This run uses the ASAP7 PDK with modified .lib files. The gates' delay, capacitance and power values were changed, so the results differ from those of the original ASAP7. The other PDK files (.lef, .gds, wire RC) are unchanged.

--- src/rtl/i2c_frame_pkg.sv ---
`default_nettype none
// ============================================================================
// Module      : i2c_frame_pkg
// Description : Shared definitions for the I2C frame sequencer.
//               Holds the FSM state encoding, the default slave address,
//               and a helper that returns the counter width for a given
//               terminal value.
// Revision    : 1.0 - initial release
// ============================================================================
package i2c_frame_pkg;

    // Frame sequencer states; explicit 3-bit encoding.
    typedef enum logic [2:0] {
        S_IDLE      = 3'd0,
        S_START_CMD = 3'd1,
        S_SEND_BYTE = 3'd2,
        S_WAIT      = 3'd3,
        S_STOP_CMD  = 3'd4,
        S_STOP_WAIT = 3'd5,
        S_DONE      = 3'd6
    } state_t;

    // Address byte sent with START on the player board link.
    localparam logic [7:0] DEFAULT_SLAVE_ADDR = 8'hAA;

    // Width of a counter that must hold values 0..max_val inclusive.
    // Never returns less than 1 so a zero terminal value still yields a
    // legal vector.
    function automatic int unsigned cnt_width(input int unsigned max_val);
        int unsigned w;
        w = $clog2(max_val + 1);
        return (w < 1) ? 1 : w;
    endfunction

endpackage : i2c_frame_pkg
`default_nettype wire

--- src/rtl/i2c_frame_sender.sv ---
`default_nettype none
// ============================================================================
// Module      : i2c_frame_sender
// Description : Sequences one I2C write frame through a byte-level master:
//               START+address, NUM_BYTES payload bytes, STOP. Detects NACK
//               and re-attempts the whole frame up to MAX_RETRY times using
//               the payload captured at trigger time. An abort always ends
//               with a STOP so the bus is released.
//
// Ports       : clk          - clock
//               reset        - asynchronous, active-high
//               send_trigger - one-cycle frame request (ignored while busy)
//               payload      - frame data, byte k at [8k+7:8k], byte 0 first
//               abort        - level, terminates the current frame
//               ready        - master idle / accepting a command
//               ack_err      - master NACK flag, valid as ready rises
//               start        - START command (tx_data = SLAVE_ADDR)
//               stop         - STOP command
//               i2c_en       - command valid
//               tx_data      - byte for the current command
//               busy         - frame in progress
//               done         - one-cycle pulse, frame completed with ACKs
//               error        - one-cycle pulse, retries exhausted or aborted
// Revision    : 1.0 - initial release
// ============================================================================
module i2c_frame_sender
    import i2c_frame_pkg::*;
#(
    parameter int         NUM_BYTES  = 5,
    parameter logic [7:0] SLAVE_ADDR = DEFAULT_SLAVE_ADDR,
    parameter int         MAX_RETRY  = 2
) (
    input  logic                   clk,
    input  logic                   reset,
    input  logic                   send_trigger,
    input  logic [NUM_BYTES*8-1:0] payload,
    input  logic                   abort,
    input  logic                   ready,
    input  logic                   ack_err,
    output logic                   start,
    output logic                   stop,
    output logic                   i2c_en,
    output logic [7:0]             tx_data,
    output logic                   busy,
    output logic                   done,
    output logic                   error
);

    localparam int IDX_W   = cnt_width(NUM_BYTES);
    localparam int RETRY_W = cnt_width(MAX_RETRY);

    // Terminal values cast to counter width so compares stay width-matched.
    localparam logic [IDX_W-1:0]   LAST_IDX    = IDX_W'(NUM_BYTES);
    localparam logic [RETRY_W-1:0] RETRY_LIMIT = RETRY_W'(MAX_RETRY);

    state_t                   state_q,      state_d;
    logic [IDX_W-1:0]         byte_idx_q,   byte_idx_d;
    logic [RETRY_W-1:0]       retry_cnt_q,  retry_cnt_d;
    logic [NUM_BYTES*8-1:0]   payload_q,    payload_d;
    logic                     nack_flag_q,  nack_flag_d;
    logic                     abort_flag_q, abort_flag_d;
    logic                     error_q,      error_d;

    logic [IDX_W+2:0]         byte_base;
    logic [7:0]               cur_byte;

    // Bit offset of the current byte within the latched payload.
    assign byte_base = {byte_idx_q, 3'b000};
    assign cur_byte  = payload_q[byte_base +: 8];

    // ------------------------------------------------------------------
    // State register
    // ------------------------------------------------------------------
    always_ff @(posedge clk or posedge reset) begin
        if (reset) begin
            state_q      <= S_IDLE;
            byte_idx_q   <= '0;
            retry_cnt_q  <= '0;
            payload_q    <= '0;
            nack_flag_q  <= 1'b0;
            abort_flag_q <= 1'b0;
            error_q      <= 1'b0;
        end else begin
            state_q      <= state_d;
            byte_idx_q   <= byte_idx_d;
            retry_cnt_q  <= retry_cnt_d;
            payload_q    <= payload_d;
            nack_flag_q  <= nack_flag_d;
            abort_flag_q <= abort_flag_d;
            error_q      <= error_d;
        end
    end

    // ------------------------------------------------------------------
    // Next-state logic
    // ------------------------------------------------------------------
    always_comb begin
        state_d      = state_q;
        byte_idx_d   = byte_idx_q;
        retry_cnt_d  = retry_cnt_q;
        payload_d    = payload_q;
        nack_flag_d  = nack_flag_q;
        abort_flag_d = abort_flag_q;
        error_d      = 1'b0;

        case (state_q)
            S_IDLE: begin
                if (send_trigger) begin
                    payload_d    = payload;
                    byte_idx_d   = '0;
                    retry_cnt_d  = '0;
                    nack_flag_d  = 1'b0;
                    abort_flag_d = 1'b0;
                    state_d      = S_START_CMD;
                end
            end

            S_START_CMD: begin
                // Once ready has dropped the master owns the bus, so an
                // abort from here on must be finished with a STOP.
                if (!ready) begin
                    state_d = S_WAIT;
                    if (abort) begin
                        abort_flag_d = 1'b1;
                    end
                end else if (abort) begin
                    error_d = 1'b1;
                    state_d = S_IDLE;
                end
            end

            S_WAIT: begin
                if (abort) begin
                    abort_flag_d = 1'b1;
                end
                if (ready) begin
                    if (ack_err) begin
                        nack_flag_d = 1'b1;
                        state_d     = S_STOP_CMD;
                    end else if (abort_flag_q || abort) begin
                        state_d = S_STOP_CMD;
                    end else if (byte_idx_q < LAST_IDX) begin
                        state_d = S_SEND_BYTE;
                    end else begin
                        state_d = S_STOP_CMD;
                    end
                end
            end

            S_SEND_BYTE: begin
                if (!ready) begin
                    byte_idx_d = byte_idx_q + 1'b1;
                    state_d    = S_WAIT;
                    if (abort) begin
                        abort_flag_d = 1'b1;
                    end
                end else if (abort) begin
                    // Master is idle and has not taken the byte: skip it
                    // and go straight to releasing the bus.
                    abort_flag_d = 1'b1;
                    state_d      = S_STOP_CMD;
                end
            end

            S_STOP_CMD: begin
                if (!ready) begin
                    state_d = S_STOP_WAIT;
                end
            end

            S_STOP_WAIT: begin
                if (ready) begin
                    if (abort_flag_q) begin
                        error_d = 1'b1;
                        state_d = S_IDLE;
                    end else if (nack_flag_q && (retry_cnt_q < RETRY_LIMIT)) begin
                        // Re-send from the latched copy; the live payload
                        // input is not looked at again.
                        retry_cnt_d = retry_cnt_q + 1'b1;
                        nack_flag_d = 1'b0;
                        byte_idx_d  = '0;
                        state_d     = S_START_CMD;
                    end else if (nack_flag_q) begin
                        error_d = 1'b1;
                        state_d = S_IDLE;
                    end else begin
                        state_d = S_DONE;
                    end
                end
            end

            S_DONE: begin
                state_d = S_IDLE;
            end

            default: begin
                state_d = S_IDLE;
            end
        endcase
    end

    // ------------------------------------------------------------------
    // Output decode (Moore: depends on registered state only)
    // ------------------------------------------------------------------
    always_comb begin
        start   = 1'b0;
        stop    = 1'b0;
        i2c_en  = 1'b0;
        tx_data = 8'h00;
        busy    = (state_q != S_IDLE);
        done    = (state_q == S_DONE);
        error   = error_q;

        case (state_q)
            S_START_CMD: begin
                start   = 1'b1;
                i2c_en  = 1'b1;
                tx_data = SLAVE_ADDR;
            end
            S_SEND_BYTE: begin
                i2c_en  = 1'b1;
                tx_data = cur_byte;
            end
            S_STOP_CMD: begin
                stop    = 1'b1;
                i2c_en  = 1'b1;
            end
            default: begin
                start   = 1'b0;
            end
        endcase
    end

endmodule : i2c_frame_sender
`default_nettype wire

--- config.mk ---
export PLATFORM = asap7
export DESIGN_NAME = i2c_frame_sender
export DESIGN_NICKNAME = d
export VERILOG_FILES = /design/src/rtl/i2c_frame_pkg.sv /design/src/rtl/i2c_frame_sender.sv
export SDC_FILE = /design/constraint.sdc
export NUM_CORES = 1
export LEC_CHECK = 0
export ABC_AREA = 1
export BC_NLDM_LIB_FILES = /design/modified/asap7sc7p5t_AO_RVT_FF_nldm_211120.lib /design/modified/asap7sc7p5t_INVBUF_RVT_FF_nldm_220122.lib /design/modified/asap7sc7p5t_OA_RVT_FF_nldm_211120.lib /design/modified/asap7sc7p5t_SIMPLE_RVT_FF_nldm_211120.lib /design/modified/asap7sc7p5t_SEQ_RVT_FF_nldm_220123.lib
export BUFFER_PORTS_ARGS = -buffer_cell BUFx2_ASAP7_75t_R
export CAP_MARGIN = 20
export CORE_UTILIZATION = 35
export CORNER = BC
export CTS_CLUSTER_DIAMETER = 8
export DETAILED_ROUTE_END_ITERATION = 16
export SETUP_SLACK_MARGIN = 10.0
export SYNTH_ARGS = -nofsm -noshare
export SYNTH_HDL_FRONTEND = slang
export SYNTH_SLANG_ARGS = --single-unit
--- constraint.sdc ---
# times in ps, capacitances in fF
create_clock -name clk -period 230 [get_ports clk]
set_input_delay 23 -clock clk [delete_from_list [all_inputs] [get_ports clk]]
set_output_delay 23 -clock clk [all_outputs]
set_load 0.5 [all_outputs]
--- asap7_excerpts/config.mk ---
# Some lines of asap7/config.mk
# The design's config.mk overrides what is set with ?=.
export DONT_USE_CELLS          = *x1p*_ASAP7* *xp*_ASAP7*
export DONT_USE_CELLS          += SDF* ICG*
export IO_PLACER_H             ?= M4
export IO_PLACER_V             ?= M5
export MIN_ROUTING_LAYER       ?= M2
export MIN_CLK_ROUTING_LAYER   ?= M4
export MAX_ROUTING_LAYER       ?= M7
--- asap7_excerpts/tech.lef ---
# Some lines of asap7/lef/asap7_tech_1x_201209.lef
LAYER M1
  TYPE ROUTING ;
  DIRECTION VERTICAL ;
  PITCH 0.036 ;
  WIDTH 0.018 ;
END M1
LAYER M2
  TYPE ROUTING ;
  DIRECTION HORIZONTAL ;
  WIDTH 0.018 ;
  PITCH 0.045 0.036 ;
END M2
LAYER M3
  TYPE ROUTING ;
  DIRECTION VERTICAL ;
  PITCH 0.036 ;
  WIDTH 0.018 ;
END M3
LAYER M4
  TYPE ROUTING ;
  DIRECTION HORIZONTAL ;
  PITCH 0.048 ;
  WIDTH 0.024 ;
END M4
LAYER M5
  TYPE ROUTING ;
  DIRECTION VERTICAL ;
  PITCH 0.048 ;
  WIDTH 0.024 ;
END M5
LAYER M6
  TYPE ROUTING ;
  DIRECTION HORIZONTAL ;
  PITCH 0.064 ;
  WIDTH 0.032 ;
END M6
LAYER M7
  TYPE ROUTING ;
  DIRECTION VERTICAL ;
  PITCH 0.064 ;
  WIDTH 0.032 ;
  TYPE ROUTING ;
  DIRECTION VERTICAL ;
END M7
# Some lines of asap7/lef/asap7sc7p5t_28_R_1x_220121a.lef
SITE asap7sc7p5t
  CLASS CORE ;
  SIZE 0.054 BY 0.270 ;
END asap7sc7p5t
--- asap7_excerpts/setRC.tcl ---
# Some lines of asap7/setRC.tcl
# Resistance in kohm and capacitance in fF, per um of wire. Final timing uses extracted values instead.
set_layer_rc -layer M2 -resistance 4.62311E-02 -capacitance 1.84542E-01
set_layer_rc -layer M3 -resistance 3.63251E-02 -capacitance 1.53955E-01
set_layer_rc -layer M4 -resistance 2.03083E-02 -capacitance 1.89434E-01
set_layer_rc -layer M5 -resistance 1.93005E-02 -capacitance 1.71593E-01
set_layer_rc -layer M6 -resistance 1.18619E-02 -capacitance 1.76146E-01
set_layer_rc -layer M7 -resistance 1.25311E-02 -capacitance 1.47030E-01
set_wire_rc -signal -resistance 3.23151E-02 -capacitance 1.73323E-01
set_wire_rc -clock -resistance 5.13971E-02 -capacitance 1.44549E-01
--- asap7_excerpts/modified/cells.lib ---
/* Modified .lib (not the original ASAP7 values) */
/* An excerpt, not the whole library; the values are the modified ones that the flow read. Cells:
   for some kinds of gate, the type with the most total area after synthesis (run 1). It also covers
   part of the worst setup path after synthesis (run 1). Delay tables are given for some arcs of
   that path, cut to the rows and columns near its slews and loads. Further tables are examples,
   with their first few index points only. Units and nominal conditions, the same in each file, are
   given once. Other cells, attributes and tables are omitted. */
/* /design/modified/asap7sc7p5t_AO_RVT_FF_nldm_211120.lib (modified) */
library (asap7sc7p5t_AO_RVT_FF_nldm_211120) {
  delay_model : table_lookup;
  capacitive_load_unit (1,ff);
  leakage_power_unit : "1pW";
  time_unit : "1ps";
  voltage_unit : "1V";
  input_threshold_pct_fall : 50;
  input_threshold_pct_rise : 50;
  nom_voltage : 0.77;
  output_threshold_pct_fall : 50;
  output_threshold_pct_rise : 50;
  slew_lower_threshold_pct_fall : 10;
  slew_lower_threshold_pct_rise : 10;
  slew_upper_threshold_pct_fall : 90;
  slew_upper_threshold_pct_rise : 90;
  lu_table_template (delay_template_7x7_x1) {
    variable_1 : input_net_transition;
    variable_2 : total_output_net_capacitance;
  }
  power_lut_template (power_template_7x7_x1) {
    variable_1 : input_transition_time;
    variable_2 : total_output_net_capacitance;
  }
  cell (AO21x1_ASAP7_75t_R) {
    area : 0.08748;
    leakage_power () {
      value : 130.404;
    }
    pin (Y) {
      direction : output;
      function : "(A1 * A2) + (B)";
      internal_power () {
        related_pin : "B";
        when : "(!A1 * !A2)";
        rise_power (power_template_7x7_x1) {
          index_1 ("5, 10, 20");
          index_2 ("0.72, 1.44");
          values ( \
            "0.103387, 0.108251", \
            "0.0984231, 0.102425", \
            "0.0955164, 0.0991443" \
          );
        }
      }
    }
    pin (A1) {
      direction : input;
      capacitance : 0.502206;
    }
    pin (A2) {
      direction : input;
      capacitance : 0.51368;
    }
    pin (B) {
      direction : input;
      capacitance : 0.513915;
    }
  }
  cell (AOI21x1_ASAP7_75t_R) {
    area : 0.11664;
    pin (Y) {
      direction : output;
      function : "(!A1 * !B) + (!A2 * !B)";
      timing () {
        related_pin : "A1";
        timing_sense : negative_unate;
        timing_type : combinational;
        cell_rise (delay_template_7x7_x1) {
          index_1 ("10, 20");
          index_2 ("0.36, 0.72");
          values ( \
            "8.29002, 9.67238", \
            "9.83365, 11.4254" \
          );
        }
      }
    }
    pin (A1) {
      direction : input;
      capacitance : 1.00423;
    }
    pin (A2) {
      direction : input;
      capacitance : 0.882714;
    }
    pin (B) {
      direction : input;
      capacitance : 1.00571;
    }
  }
}
/* /design/modified/asap7sc7p5t_INVBUF_RVT_FF_nldm_220122.lib (modified) */
library (asap7sc7p5t_INVBUF_RVT_FF_nldm_211120) {
  lu_table_template (delay_template_7x7_x1) {
    variable_1 : input_net_transition;
    variable_2 : total_output_net_capacitance;
  }
  cell (BUFx2_ASAP7_75t_R) {
    area : 0.0729;
    leakage_power () {
      value : 149.603;
    }
    pin (Y) {
      direction : output;
      function : "A";
    }
    pin (A) {
      direction : input;
      capacitance : 0.507797;
    }
  }
  cell (BUFx6f_ASAP7_75t_R) {
    area : 0.1458;
    pin (Y) {
      direction : output;
      function : "A";
      timing () {
        related_pin : "A";
        timing_sense : positive_unate;
        timing_type : combinational;
        cell_fall (delay_template_7x7_x1) {
          index_1 ("10, 20");
          index_2 ("11.52, 23.04");
          values ( \
            "22.7136, 28.9243", \
            "26.6176, 32.8248" \
          );
        }
      }
    }
    pin (A) {
      direction : input;
      capacitance : 1.17318;
    }
  }
  cell (INVx1_ASAP7_75t_R) {
    area : 0.04374;
    leakage_power () {
      value : 44.0319;
    }
    pin (Y) {
      direction : output;
      function : "!A";
    }
    pin (A) {
      direction : input;
      capacitance : 0.608507;
    }
  }
  cell (INVx4_ASAP7_75t_R) {
    area : 0.08748;
    pin (Y) {
      direction : output;
      function : "!A";
      timing () {
        related_pin : "A";
        timing_sense : negative_unate;
        timing_type : combinational;
        cell_fall (delay_template_7x7_x1) {
          index_1 ("10, 20");
          index_2 ("2.88, 5.76");
          values ( \
            "9.92815, 13.7036", \
            "12.4777, 17.4027" \
          );
        }
      }
    }
    pin (A) {
      direction : input;
      capacitance : 2.30804;
    }
  }
}
/* /design/modified/asap7sc7p5t_OA_RVT_FF_nldm_211120.lib (modified) */
library (asap7sc7p5t_OA_RVT_FF_nldm_211120) {
  lu_table_template (delay_template_7x7_x1) {
    variable_1 : input_net_transition;
    variable_2 : total_output_net_capacitance;
  }
  cell (OAI21x1_ASAP7_75t_R) {
    area : 0.11664;
    leakage_power () {
      value : 158.424;
    }
    pin (Y) {
      direction : output;
      function : "(!A1 * !A2) + (!B)";
      timing () {
        related_pin : "A1";
        timing_sense : negative_unate;
        timing_type : combinational;
        cell_rise (delay_template_7x7_x1) {
          index_1 ("5, 10");
          index_2 ("0.72, 1.44, 2.88");
          values ( \
            "14.7145, 18.4123, 25.5667", \
            "17.62, 21.2597, 28.436" \
          );
        }
      }
    }
    pin (A1) {
      direction : input;
      capacitance : 1.0905;
    }
    pin (A2) {
      direction : input;
      capacitance : 0.94945;
    }
    pin (B) {
      direction : input;
      capacitance : 1.21342;
    }
  }
}
/* /design/modified/asap7sc7p5t_SIMPLE_RVT_FF_nldm_211120.lib (modified) */
library (asap7sc7p5t_SIMPLE_RVT_FF_nldm_250407) {
  lu_table_template (delay_template_7x7) {
    variable_1 : input_net_transition;
    variable_2 : total_output_net_capacitance;
  }
  power_lut_template (power_template_7x7) {
    variable_1 : input_transition_time;
    variable_2 : total_output_net_capacitance;
  }
  cell (AND3x1_ASAP7_75t_R) {
    area : 0.08748;
    cell_leakage_power : 170.233;
    leakage_power () {
      value : 170.233;
    }
    pin (Y) {
      direction : output;
      function : "(A * B * C)";
      timing () {
        related_pin : "A";
        timing_sense : positive_unate;
        timing_type : combinational;
        cell_rise (delay_template_7x7) {
          index_1 ("5, 10, 20");
          index_2 ("0.72, 1.44, 2.88");
          values ( \
            "18.7602, 21.8093, 27.0157", \
            "20.2559, 23.2879, 28.4862", \
            "23.2205, 26.2685, 31.4832" \
          );
        }
      }
    }
    pin (A) {
      direction : input;
      capacitance : 0.535724;
    }
    pin (B) {
      direction : input;
      capacitance : 0.502207;
    }
    pin (C) {
      direction : input;
      capacitance : 0.529242;
    }
  }
  cell (NAND2x1_ASAP7_75t_R) {
    area : 0.08748;
    cell_leakage_power : 173.064;
    leakage_power () {
      value : 173.064;
    }
    pin (Y) {
      direction : output;
      function : "(!A) + (!B)";
    }
    pin (A) {
      direction : input;
      capacitance : 0.971082;
    }
    pin (B) {
      direction : input;
      capacitance : 0.972495;
    }
  }
  cell (NAND2x2_ASAP7_75t_R) {
    area : 0.1458;
    pin (Y) {
      direction : output;
      function : "(!A) + (!B)";
      timing () {
        related_pin : "A";
        timing_sense : negative_unate;
        timing_type : combinational;
        cell_rise (delay_template_7x7) {
          index_1 ("10, 20");
          index_2 ("2.88, 5.76, 11.52");
          values ( \
            "17.1815, 23.133, 34.7961", \
            "22.1289, 28.338, 40.0376" \
          );
        }
      }
    }
    pin (A) {
      direction : input;
      capacitance : 1.88918;
    }
    pin (B) {
      direction : input;
      capacitance : 1.99958;
    }
  }
  cell (NOR2x1_ASAP7_75t_R) {
    area : 0.08748;
    cell_leakage_power : 101.838;
    leakage_power () {
      value : 101.838;
    }
    pin (Y) {
      direction : output;
      function : "(!A * !B)";
      timing () {
        related_pin : "B";
        timing_sense : negative_unate;
        timing_type : combinational;
        cell_fall (delay_template_7x7) {
          index_1 ("20, 40, 80");
          index_2 ("0.72, 1.44, 2.88");
          values ( \
            "9.2508, 11.9978, 16.3908", \
            "11.672, 15.2427, 21.0078", \
            "14.875, 19.5729, 27.1515" \
          );
        }
      }
      internal_power () {
        related_pin : "B";
        rise_power (power_template_7x7) {
          index_1 ("5, 10");
          index_2 ("0.72, 1.44, 2.88");
          values ( \
            "0.448738, 0.459109, 0.467449", \
            "0.437208, 0.445808, 0.457142" \
          );
        }
      }
    }
    pin (A) {
      direction : input;
      capacitance : 1.03497;
    }
    pin (B) {
      direction : input;
      capacitance : 1.04898;
    }
  }
  cell (OR2x2_ASAP7_75t_R) {
    area : 0.08748;
    cell_leakage_power : 156.995;
    leakage_power () {
      value : 156.995;
    }
    pin (Y) {
      direction : output;
      function : "(A) + (B)";
      timing () {
        related_pin : "A";
        timing_sense : positive_unate;
        timing_type : combinational;
        cell_rise (delay_template_7x7) {
          index_1 ("10, 20");
          index_2 ("1.44, 2.88, 5.76");
          values ( \
            "16.6366, 19.1033, 23.4711", \
            "19.7252, 22.1918, 26.548" \
          );
        }
      }
    }
    pin (A) {
      direction : input;
      capacitance : 0.413366;
    }
    pin (B) {
      direction : input;
      capacitance : 0.41187;
    }
  }
  cell (TIEHIx1_ASAP7_75t_R) {
    area : 0.04374;
    cell_leakage_power : 2.40427;
    leakage_power () {
      value : 2.40427;
    }
    pin (H) {
      direction : output;
      function : "1";
    }
  }
  cell (XOR2x2_ASAP7_75t_R) {
    area : 0.16038;
    cell_leakage_power : 332.789;
    leakage_power () {
      value : 332.789;
    }
    pin (Y) {
      direction : output;
      function : "(A * !B) + (!A * B)";
      timing () {
        related_pin : "A";
        timing_sense : non_unate;
        timing_type : combinational;
        cell_rise (delay_template_7x7) {
          index_1 ("5, 10, 20");
          index_2 ("1.44, 2.88");
          values ( \
            "35.9105, 39.9295", \
            "38.1916, 42.217", \
            "42.1587, 46.1875" \
          );
        }
      }
    }
    pin (A) {
      direction : input;
      capacitance : 0.756828;
    }
    pin (B) {
      direction : input;
      capacitance : 0.822122;
    }
  }
}
/* /design/modified/asap7sc7p5t_SEQ_RVT_FF_nldm_220123.lib (modified) */
library (asap7sc7p5t_SEQ_RVT_FF_nldm_220123) {
  lu_table_template (delay_template_7x7) {
    variable_1 : input_net_transition;
    variable_2 : total_output_net_capacitance;
  }
  power_lut_template (passive_power_template_7x1) {
    variable_1 : input_transition_time;
  }
  cell (DFFASRHQNx1_ASAP7_75t_R) {
    area : 0.37908;
    leakage_power () {
      value : 463.331;
    }
    pin (QN) {
      direction : output;
      function : "IQN";
      timing () {
        related_pin : "CLK";
        timing_sense : non_unate;
        timing_type : rising_edge;
        cell_fall (delay_template_7x7) {
          index_1 ("5, 10, 20");
          index_2 ("0.72, 1.44, 2.88");
          values ( \
            "38.3485, 42.4627, 49.0944", \
            "39.9573, 44.0768, 50.7092", \
            "42.8996, 47.0126, 53.6541" \
          );
        }
      }
    }
    pin (CLK) {
      direction : input;
      capacitance : 0.412585;
      internal_power () {
        when : "(!D * !RESETN * !SETN * !QN)";
        rise_power (passive_power_template_7x1) {
          index_1 ("5, 10, 20");
          values ( \
            "0.25422, 0.250542, 0.246979" \
          );
        }
      }
    }
    pin (D) {
      direction : input;
      capacitance : 0.511212;
    }
    pin (RESETN) {
      direction : input;
      capacitance : 0.658385;
    }
    pin (SETN) {
      direction : input;
      capacitance : 0.954857;
    }
    ff (IQN,IQNN) {
      clear : "!SETN";
      clocked_on : "CLK";
      next_state : "!D";
      preset : "!RESETN";
    }
  }
}
Results with the modified .lib:
### Cells and area after synthesis (run 1), for the excerpt's cell types

Instances and area
* DFFASRHQNx1: number 51, total area 19.333 µm²
* AO21x1: number 66, total area 5.774 µm²
* NOR2x1: number 59, total area 5.161 µm²
* AOI21x1: number 30, total area 3.499 µm²
* NAND2x1: number 19, total area 1.662 µm²
* INVx1: number 26, total area 1.137 µm²
* OAI21x1: number 8, total area 0.933 µm²
* BUFx2: number 12, total area 0.875 µm²
* AND3x1: number 7, total area 0.612 µm²
* BUFx6f: number 4, total area 0.583 µm²
* NAND2x2: number 4, total area 0.583 µm²
* OR2x2: number 5, total area 0.437 µm²
* XOR2x2: number 1, total area 0.160 µm²
* INVx4: number 1, total area 0.087 µm²
* TIEHIx1: number 1, total area 0.044 µm²
* other types (13): number 40, total area 5.701 µm²
* total: number 334, total area 46.583 µm²

### Worst setup path after synthesis (run 1), arc by arc

OpenSTA, ideal clock, no wires.

* kind: register to register
* clock arrival at the launching flip-flop: 0.0 ps

Arc by arc
* DFFASRHQNx1: timing arc CLK -> QN, transitions rise -> fall, slew at the input 0.0 ps, output load 1.17 fF, cell delay 39.3 ps, output arrival 39.3 ps
* BUFx6f: timing arc A -> Y, transitions fall -> fall, slew at the input 18.2 ps, output load 11.98 fF, cell delay 26.1 ps, output arrival 65.5 ps
* NAND2x2: timing arc A -> Y, transitions fall -> rise, slew at the input 17.7 ps, output load 3.96 fF, cell delay 23.3 ps, output arrival 88.7 ps
* NOR2x1: timing arc B -> Y, transitions rise -> fall, slew at the input 28.5 ps, output load 2.72 fF, cell delay 17.8 ps, output arrival 106.5 ps
* NOR2x2: timing arc B -> Y, transitions fall -> rise, slew at the input 21.1 ps, output load 3.52 fF, cell delay 13.9 ps, output arrival 120.4 ps
* INVx3: timing arc A -> Y, transitions rise -> fall, slew at the input 18.8 ps, output load 2.62 fF, cell delay 13.4 ps, output arrival 133.8 ps
* NOR2x2: timing arc B -> Y, transitions fall -> rise, slew at the input 15.7 ps, output load 4.36 fF, cell delay 13.8 ps, output arrival 147.6 ps
* INVx4: timing arc A -> Y, transitions rise -> fall, slew at the input 19.0 ps, output load 3.53 fF, cell delay 13.3 ps, output arrival 160.9 ps
* AOI21x1: timing arc A1 -> Y, transitions fall -> rise, slew at the input 15.7 ps, output load 0.40 fF, cell delay 9.4 ps, output arrival 170.3 ps
* OR2x2: timing arc A -> Y, transitions rise -> rise, slew at the input 15.6 ps, output load 1.17 fF, cell delay 17.9 ps, output arrival 188.2 ps
* BUFx6f: timing arc A -> Y, transitions rise -> rise, slew at the input 7.7 ps, output load 0.51 fF, cell delay 13.6 ps, output arrival 201.8 ps

* data arrival time: 201.8 ps
* required time: 214.7 ps
* path slack: 13.0 ps

Results with the modified .lib:
==> results of run 1 <==
==> metrics by stage <==
stage	cells	utilization	TNS, ps
global route	662	0.536	-1279
floorplan	384	-	0
detailed placement	527	0.425	-102
finish	662	0.536	-815
global placement	527	0.425	-77.5
CTS	639	0.513	-593
==> worst max-delay path by stage <==
| stage | from | endpoint | slack (ps) | cells past startpoint |
|---|---|---|---|---|
| after CTS | byte_idx_q[0] | tx_data[7] | -45 | 6 |
| after global routing | byte_idx_q[0] | tx_data[5] | -54 | 6 |
| final | byte_idx_q[0] | tx_data[7] | -43 | 6 |
| after detailed placement | state_q[0] | payload_q[34] | -6 | 5 |
| after floorplan | state_q[0] | byte_idx_q[2] | 13 | 10 |
| after global placement | state_q[0] | payload_q[36] | -5 | 5 |
==> worst max-delay path, cell delays in order (launching register included) <==
cell and delay (ps):
DFFASRHQNx1 63, BUFx6f 30, OAI21x1 22, AO21x1 21, AOI21x1 12, OAI21x1 22, BUFx3 21
==> per-layer routing <==
metal	global-route usage	wire length, um	part of all wire
M2	0.163	417	0.38
M3	0.159	565	0.51
M4	0.0258	87	0.079
M5	0.0169	31	0.028
M6	0	0	0
M7	0	0	0
==> cell families (layout without fill, tap and decap cells) <==
family | Yosys count | after routing | share of synthesized area
other cells | 1 | 51 | 0.000939
compound gates | 110 | 110 | 0.242
buf+inv | 54 | 248 | 0.0886
flops | 51 | 51 | 0.415
xor+xnor | 1 | 1 | 0.00344
simple gates | 117 | 117 | 0.250
==> registers in the layout, summed over array words and instances (netlist names) <==
register / flops
abort_flag_q: 1
payload_q: 40
retry_cnt_q: 2
error: 1
nack_flag_q: 1
state_q: 3
byte_idx_q: 3
==> placed cells by master, fill, tap and decap left out, types with 3 or more instances in the layout <==
master | synthesis | layout
BUFx2 | 12 | 131
AO21x1 | 66 | 66
NOR2x1 | 59 | 56
DFFASRHQNx1 | 51 | 51
TIEHIx1 | 1 | 51
BUFx3 | 5 | 46
AOI21x1 | 30 | 30
BUFx6f | 4 | 22
INVx1 | 26 | 20
NAND2x1 | 19 | 18
NOR2x2 | 5 | 8
OAI21x1 | 8 | 8
NOR3x1 | 11 | 7
AND3x1 | 7 | 6
BUFx4 | 0 | 6
BUFx12f | 2 | 6
NAND2x2 | 4 | 5
OR2x2 | 5 | 5
INVx2 | 0 | 5
AOI211x1 | 5 | 5
NOR3x2 | 0 | 4
AND2x2 | 4 | 3
INVx4 | 1 | 3
BUFx4f | 0 | 3
==> timing repair <==
| item | 4_1_cts | 5_1_grt |
|---|---|---|
| pin swaps | 21 | 11 |
| setup buffers | 18 | 22 |
| hold endpoints to repair | 58 | 1 |
| endpoints found under the setup margin | 62 | 63 |
| gates cloned | 5 | 2 |
| gates resized for setup | 52 | 16 |
| hold buffers | 81 | 1 |
==> area by class of cell <==
| type | count | area (um^2) | share of cell area |
|---|---|---|---|
| multi-input combinational | 228 | 24.0 | 0.343 |
| sequential | 51 | 19.3 | 0.276 |
| timing repair buffer | 209 | 18.8 | 0.269 |
| tap | 84 | 2.45 | 0.0350 |
| tie | 51 | 2.23 | 0.0319 |
| inverter | 31 | 1.84 | 0.0263 |
| clock buffer | 6 | 0.831 | 0.0119 |
| clock inverter | 2 | 0.423 | 0.00605 |
==> power by group <==
part / total (mW) / switching [mW] / internal, mW
sequential: 0.579 / 0.147 / 0.432
clock: 0.170 / 0.110 / 0.0601
combinational: 1.40 / 0.767 / 0.630
==> run metrics, run 1 <==
first-pass GRT wire length=about 1800 um; endpoint class of the critical path=output pin; arrival time worst endpoint=250 ps; count leader, synth=AO21x1; DRT Wirelength=between 1000 and 1500 um; routability congestion estimate=0.529; post-DP HPWL=approximately 740 um; total power=between 2 and 2.5 mW; final number of setup-violating endpoints=62; Worst setup SP type=flip-flop; Cell variety after synth=28; FILL cells=just under 700; Post-Syn Instances=334; fin nets=623; cell type with the largest total area after synthesis=DFFASRHQNx1; Commonest cells post-synth=AO21x1, NOR2x1, DFFASRHQNx1; Avg Cell Area, Syn=0.139 um^2; predominant post-synthesis flop cell=DFFASRHQNx1; CTS tree=built; Hold Vio Cnt, Final=0; Slew Limit Headroom=0.658; Area growth syn-to-layout=50.1%; Num CTS Buffers=5; Worst Skew=3.05 ps; WL per Instance=between 1.5 and 2 um; via count=3823; Tightest Pin Transition=109 ps; clock buffer depth=2; synthesized area=around 47 um^2; outcome=finished, violations left; Top-Level Pins=60; # rows=between 40 and 50; Buffers on Ports=59; top post-synthesis cells by area=DFFASRHQNx1, AO21x1, NOR2x1, AOI21x1, NOR3x1; vias in the first global route=3762; total global routing overflow=0; Period minus WS final=273 ps; CTS root buf=BUFx4; Pwr per Cell Area=roughly 31000 nW/um^2; global-route usage over all layers=0.0751; Peak supply drop=just under 0.008 V; hold_sp=abort; share of layout cells above drive strength 1=0.446; Seq cells post-synth=between 50 and 60; Iter 0 DRT Violations=between 40 and 50; die height=13.5 um; Final period util=1.19; area share of the largest cell type after synthesis=0.415; pre-CTS WS=-6.00 ps; diodes inserted=0; routed vias/inst=5.77; R2R cell count=10; origin of the critical flop-to-flop path=state_q[2]; LEAKAGE=71.8 nW; worst-path maximum fanout=10; Seq/Total Area, Yosys=0.415; Starting Density=0.357; Final ANT Viol Nets=0; RSZ-0062 raised after global routing=yes; 1st-pass router iterations=2; Post-synth ARST share=1.00; RR Endpoint=retry_cnt_q[1]; fmax=3670 MHz; hold depth=3; worst hold slack=roughly 5.2 ps; failing checks=setup timing; Sink Count=51; R2R Setup Slk=-28 ps; Placed Instance Area=roughly 55 um^2; final instance area=69.9 um^2; Remaining DRCs=0; Max-cap violations=0; Skew-Pair Late Insertion Delay=roughly 57 ps; Die Width=13.5 um; Worst Hold Class=in -> reg; Die Footprint=183 um^2; clk slew on worst S/H paths=25 ps; core area=130 um^2; H-tree depth=2; worst setup slack after layout=-42.7 ps; CP Class=reg -> out; largest net degree at the start of global routing=34; Min-Delay Endpoint=error; WP data required=slightly above 200 ps; number of synthesis warnings=1; fin. max-slew vios=0
(Power assumes the default switching activity.)
==> run 2, diff against run 1 <==
--- a/config.mk
+++ b/config.mk
@@ -9,11 +9,13 @@
 export BC_NLDM_LIB_FILES = /design/modified/asap7sc7p5t_AO_RVT_FF_nldm_211120.lib /design/modified/asap7sc7p5t_INVBUF_RVT_FF_nldm_220122.lib /design/modified/asap7sc7p5t_OA_RVT_FF_nldm_211120.lib /design/modified/asap7sc7p5t_SIMPLE_RVT_FF_nldm_211120.lib /design/modified/asap7sc7p5t_SEQ_RVT_FF_nldm_220123.lib
 export BUFFER_PORTS_ARGS = -buffer_cell BUFx2_ASAP7_75t_R
 export CAP_MARGIN = 20
-export CORE_UTILIZATION = 35
+export CORE_UTILIZATION = 57
 export CORNER = BC
 export CTS_CLUSTER_DIAMETER = 8
 export DETAILED_ROUTE_END_ITERATION = 16
-export SETUP_SLACK_MARGIN = 10.0
+export GPL_TIMING_DRIVEN = 1
+export PLACE_DENSITY = 0.82
+export SETUP_SLACK_MARGIN = 5.0
 export SYNTH_ARGS = -nofsm -noshare
 export SYNTH_HDL_FRONTEND = slang
 export SYNTH_SLANG_ARGS = --single-unit
Results with the modified .lib:
==> run 2 against run 1 <==
The run still ends with setup timing unresolved. Highest routed layer unchanged. Register-to-register slack gained 9 ps. Die area shrank 33%. Critical path depth is the same. Utilization grew 34 points. Final area shrank 0.15%. Non-clock buffer count shrank 8.
==> run metrics, run 2 (same netlist as run 1, synthesis figures left out) <==
Sink Count=51 (unchanged); commonest non-fill, non-tap cells in the layout=BUFx2, AO21x1, DFFASRHQNx1, TIEHIx1, BUFx3 (was BUFx2, AO21x1, NOR2x1); most common cell after layout, fill and taps aside=BUFx2 (unchanged); Skew-Pair Late Insertion Delay=55 ps (was 57 ps); M4 WL post-DR=168 um (was 87 um); RSZ-0062 raised after global routing=yes (unchanged); share of layout cells above drive strength 1=0.476 (was 0.446); Inst Count DP=510 (was 527); Worst Hold Class=in -> reg (unchanged); crit path from=byte_idx_q[0] (unchanged); fin. max-slew vios=0 (unchanged); Pwr per Cell Area=32400 nW/um^2 (was 30700 nW/um^2); WL per Instance=2.06 um (was 1.66 um); Multi-input gate area=25.7 um^2 (was 24.0 um^2); vias in the first global route=3837 (was 3762); failing checks=setup timing (unchanged); routed vias/inst=6.58 (was 5.77); hold_sp=ack_err (was abort); fin nets=617 (was 623); post-DP HPWL=683 um (was 738 um); worst hold slack=1.16 ps (was 5.22 ps); core area=79.9 um^2 (was 130 um^2); largest register by flop count=payload_q (unchanged); Period minus WS final=279 ps (was 273 ps); clock buffer depth=2 (unchanged); die height=11.0 um (was 13.5 um); max FFs per register=40 (unchanged); Slew Limit Headroom=0.618 (was 0.658); CTS tree=built (unchanged); Hold Vio Cnt, Final=0 (unchanged); Finished Layout Cells=638 (was 662); Storage cell area=19.3 um^2 (unchanged); Tightest Pin Transition=122 ps (was 109 ps); DRT Wirelength=1310 um (was 1100 um); Area growth syn-to-layout=49.9% (was 50.1%); Peak supply drop=0.00833 V (was 0.00777 V); H-tree depth=2 (unchanged); CTS root buf=BUFx2 (was BUFx4); largest net degree at the start of global routing=52 (was 34); arrival time worst endpoint=256 ps (was 250 ps); worst-path maximum fanout=9 (was 10); Num CTS Buffers=5 (unchanged); M3 wire length=690 um (was 565 um); outcome=finished, violations left (unchanged); Remaining DRCs=0 (unchanged); final number of setup-violating endpoints=40 (was 62); total global routing overflow=0 (unchanged); Die Width=11.0 um (was 13.5 um); Top-Level Pins=60 (unchanged); Top Registers=payload_q (40), byte_idx_q (3), state_q (3) (unchanged); worst setup slack after layout=-48.9 ps (was -42.7 ps); Starting Density=0.583 (was 0.357); uppermost layer routed=M5 (unchanged); 1st-pass router iterations=4 (was 2); LEAKAGE=73.5 nW (was 71.8 nW); Buffers on Ports=59 (unchanged); endpoint class of the critical path=output pin (unchanged); Sum Neg Setup Slack=-639 ps (was -815 ps); Final period util=1.21 (was 1.19); via count=4197 (was 3823); global-route usage over all layers=0.115 (was 0.0751); Max-cap violations=0 (unchanged); Iter 0 DRT Violations=176 (was 42); diodes inserted=0 (unchanged); Worst setup SP type=flip-flop (unchanged); first-pass GRT wire length=1810 um (was 1750 um); FILL cells=253 (was 684); WP data required=207 ps (about the same); CP Class=reg -> out (unchanged); Final ANT Viol Nets=0 (unchanged); M2 wire length=403 um (was 417 um); Die Footprint=122 um^2 (was 183 um^2); routability congestion estimate=0.570 (was 0.529); Worst Skew=5.88 ps (was 3.05 ps); fmax=3590 MHz (was 3670 MHz); origin of the critical flop-to-flop path=state_q[0] (was state_q[2]); # rows=33 (was 42); clk slew on worst S/H paths=43 ps (was 25 ps)
[run 2: cell count changes in the layout (fill, tap and decap cells not counted), sizes merged]
cell     delta
BUF         -7
AND3        +2
CKINVDC     -1
[run 2: area by class of cell]
type	instances	area share
repair buffers	201	0.257
multi-input cells	230	0.368
inverters	31	0.0259
tie cells	51	0.0319
clock buffers	7	0.0111
clock inverters	1	0.00167
flip-flops and latches	51	0.277
well taps	66	0.0276
[run 2: final timing paths]
path	slack, ps	endpoint	cells after the start
worst max-delay path	-49	tx_data[1]	6
min in group asynchronous	5	payload_q[10]	3
max in group asynchronous	188	state_q[0]	3
worst min register to register	57	retry_cnt_q[0]	2
worst min-delay path	1	nack_flag_q	4
worst max register to register	-18	byte_idx_q[1]	10
[run 2: power breakdown]
| part | switching, mW | internal (mW) |
|---|---|---|
| logic | 0.848 | 0.653 |
| clock network | 0.101 | 0.0506 |
| registers | 0.178 | 0.433 |
[run 2: critical path, stage by stage, from the launching register on]
cell         delay, ps
DFFASRHQNx1         70
BUFx6f              32
OAI21x1             23
AO21x1              21
AOI21x1             12
OAI21x1             21
BUFx3               21
[run 2: metal layers]
layer | vias up | global-route usage
M7 | - | 0
M6 | 0 | 0
M5 | 0 | 0.0280
M4 | 50 | 0.0306
M3 | 411 | 0.256
M2 | 2226 | 0.244
M1 | 1510 | -
[run 2: per-stage QoR]
stage                     utilization  power, mW  cell area (um^2)  setup slack, ps
after floorplan                     -       1.53              48.8             13.0
after global placement          0.688       1.67              54.9           0.0834
after detailed placement        0.688       1.69              54.9            -2.28
after CTS                       0.827       2.04              66.0            -40.2
after global routing            0.874       2.33              69.8            -54.4
final                           0.874       2.26              69.8            -48.9
[run 2: repair_timing]
action / in CTS / in global routing
setup buffers: 22 / 8
gates resized for setup: 49 / 38
hold buffers: 80 / 0
setup endpoints to repair: 61 / 63
hold endpoints to repair: 40 / 0
cloned: 1 / 10
pin swaps: 14 / 12
==> run 3, diff against run 2 <==
==> constraint.sdc (replaced) <==
# times in ps, capacitances in fF
create_clock -name clk -period 230 [get_ports clk]
set_input_delay 46 -clock clk [delete_from_list [all_inputs] [get_ports clk]]
set_output_delay 46 -clock clk [all_outputs]
set_load 0.5 [all_outputs]
Results with the modified .lib:
==> run 3 against run 2 <==
The flow still finishes with violations (setup timing). Power shrank 12%. Utilization shrank 13 points. Sequential power shrank 5.4%. Non-clock buffer count shrank 94. Die area is the same. Worst setup slack lost 8.8 ps. Largest cell class unchanged. Highest routed layer unchanged.
==> run metrics, run 3 (same netlist as run 1, synthesis figures left out) <==
diodes inserted=0 (unchanged); Pwr per Cell Area=33600 nW/um^2 (was 32400 nW/um^2); Worst setup SP type=flip-flop (unchanged); worst hold slack=5.02 ps (was 1.16 ps); outcome=finished, violations left (unchanged); Peak supply drop=0.00837 V (was 0.00833 V); Die Footprint=122 um^2 (unchanged); Period minus WS final=288 ps (was 279 ps); die height=11.0 um (unchanged); commonest non-fill, non-tap cells in the layout=AO21x1, NOR2x1, BUFx2 (was BUFx2, AO21x1, DFFASRHQNx1, TIEHIx1, BUFx3); M4 WL post-DR=115 um (was 168 um); routability congestion estimate=0.572 (was 0.570); Top Registers=payload_q (40), byte_idx_q (3), state_q (3) (unchanged); share of layout cells above drive strength 1=0.322 (was 0.476); RSZ-0062 raised after global routing=yes (unchanged); final number of setup-violating endpoints=22 (was 40); post-layout util=0.744 (was 0.874); CP Class=reg -> out (unchanged); Max-cap violations=0 (unchanged); Remaining DRCs=0 (unchanged); fin nets=521 (was 617); Tightest Pin Transition=137 ps (was 122 ps); Iter 0 DRT Violations=145 (was 176); Starting Density=0.583 (unchanged); worst setup slack after layout=-57.7 ps (was -48.9 ps); clock buffer depth=2 (unchanged); CTS root buf=BUFx2 (unchanged); Worst Skew=5.00 ps (was 5.88 ps); total global routing overflow=0 (unchanged); fmax=3480 MHz (was 3590 MHz); fin. max-slew vios=0 (unchanged); post-DP HPWL=702 um (was 683 um); Buffers on Ports=59 (unchanged); M3 wire length=468 um (was 690 um); WP data required=184 ps (was 207 ps); H-tree depth=2 (unchanged); largest register by flop count=payload_q (unchanged); Die Width=11.0 um (unchanged); Top-Level Pins=60 (unchanged); 1st-pass router iterations=4 (unchanged); clk slew on worst S/H paths=39 ps (was 43 ps); Sum Neg Setup Slack=-817 ps (was -639 ps); max FFs per register=40 (unchanged); Hold Vio Cnt, Final=0 (unchanged); global-route usage over all layers=0.0943 (was 0.115); Final period util=1.25 (was 1.21); first-pass GRT wire length=1510 um (was 1810 um); core area=79.9 um^2 (unchanged); DRT Wirelength=961 um (was 1310 um); routed vias/inst=6.31 (was 6.58); Area growth syn-to-layout=27.6% (was 49.9%); endpoint class of the critical path=output pin (unchanged); most common cell after layout, fill and taps aside=AO21x1 (was BUFx2); Num CTS Buffers=5 (unchanged); via count=3413 (was 4197); Skew-Pair Late Insertion Delay=52 ps (was 55 ps); Final ANT Viol Nets=0 (unchanged); # rows=33 (unchanged); LEAKAGE=58.2 nW (was 73.5 nW); arrival time worst endpoint=242 ps (was 256 ps); Worst Hold Class=in -> reg (unchanged); M2 wire length=341 um (was 403 um); FILL cells=400 (was 253); worst-path maximum fanout=10 (was 9); Slew Limit Headroom=0.571 (was 0.618); failing checks=setup timing (unchanged); largest net degree at the start of global routing=52 (unchanged); CTS tree=built (unchanged); Sink Count=51 (unchanged); WL per Instance=1.78 um (was 2.06 um); vias in the first global route=3255 (was 3837)
[run 3: cell types whose count changed in the layout (fill, tap and decap cells not counted), sizes merged]
cell  before  now
AND3       9    7
BUF      208  113
[run 3: layer usage]
metal	vias to the layer above	track usage	share of wire
M1	1314	-	-
M2	1827	0.222	0.35
M3	230	0.184	0.49
M4	42	0.0332	0.12
M5	0	0.0242	0.037
M6	0	0	0
M7	-	0	0
[run 3: final cells by class]
class | count | area, um^2 | share of cell area
clock inverters | 1 | 0.0729 | 0.00123
clock buffers | 6 | 0.437 | 0.00736
multi-input cells | 228 | 23.7 | 0.398
flip-flops and latches | 51 | 19.3 | 0.325
inverters | 31 | 1.79 | 0.0302
well taps | 66 | 1.92 | 0.0324
repair buffers | 107 | 9.97 | 0.168
tie cells | 51 | 2.23 | 0.0375
[run 3: power breakdown]
part / leakage [nW] / internal, mW / switching, mW
clock network: 0.515 / 0.0227 / 0.0898
registers: 14.2 / 0.433 / 0.144
logic: 43.5 / 0.562 / 0.746
total: 58.2 / 1.02 / 0.981
[run 3: path summary, 6_finish.rpt]
| check | start | endpoint | slack, ps | cells past startpoint |
|---|---|---|---|---|
| worst max register to register | state_q[2] | state_q[0] | -30 | 10 |
| worst min-delay path | payload[26] | payload_q[26] | 5 | 2 |
| max in group asynchronous | reset | state_q[1] | 159 | 3 |
| worst min register to register | retry_cnt_q[0] | retry_cnt_q[0] | 54 | 2 |
| min in group asynchronous | reset | payload_q[8] | 27 | 3 |
| worst max-delay path | byte_idx_q[1] | tx_data[5] | -58 | 6 |
[run 3: metrics by stage]
step,setup slack [ps],power [mW],instances,instance area [um^2]
finish,-57.7,2.00,541,59.4
global placement,-3.38,1.71,513,55.6
detailed placement,-7.27,1.73,513,55.6
global route,-66.9,2.08,541,59.4
CTS,-55.2,1.94,534,58.4
floorplan,5.21,1.54,384,49.0
[run 3: worst max-delay path, stage by stage, from the launching register on]
cell	delay [ps]
DFFASRHQNx1	64
BUFx6f	31
AO21x1	21
AO21x1	20
AOI21x1	13
OAI21x1	17
BUFx3	23
[run 3: timing repair]
| action | in CTS | in global routing |
|---|---|---|
| pin swaps | 11 | 12 |
| setup buffers | 14 | 8 |
| gates resized for setup | 22 | 10 |
| hold buffers | 0 | 0 |
| endpoints found under the setup margin | 60 | 62 |
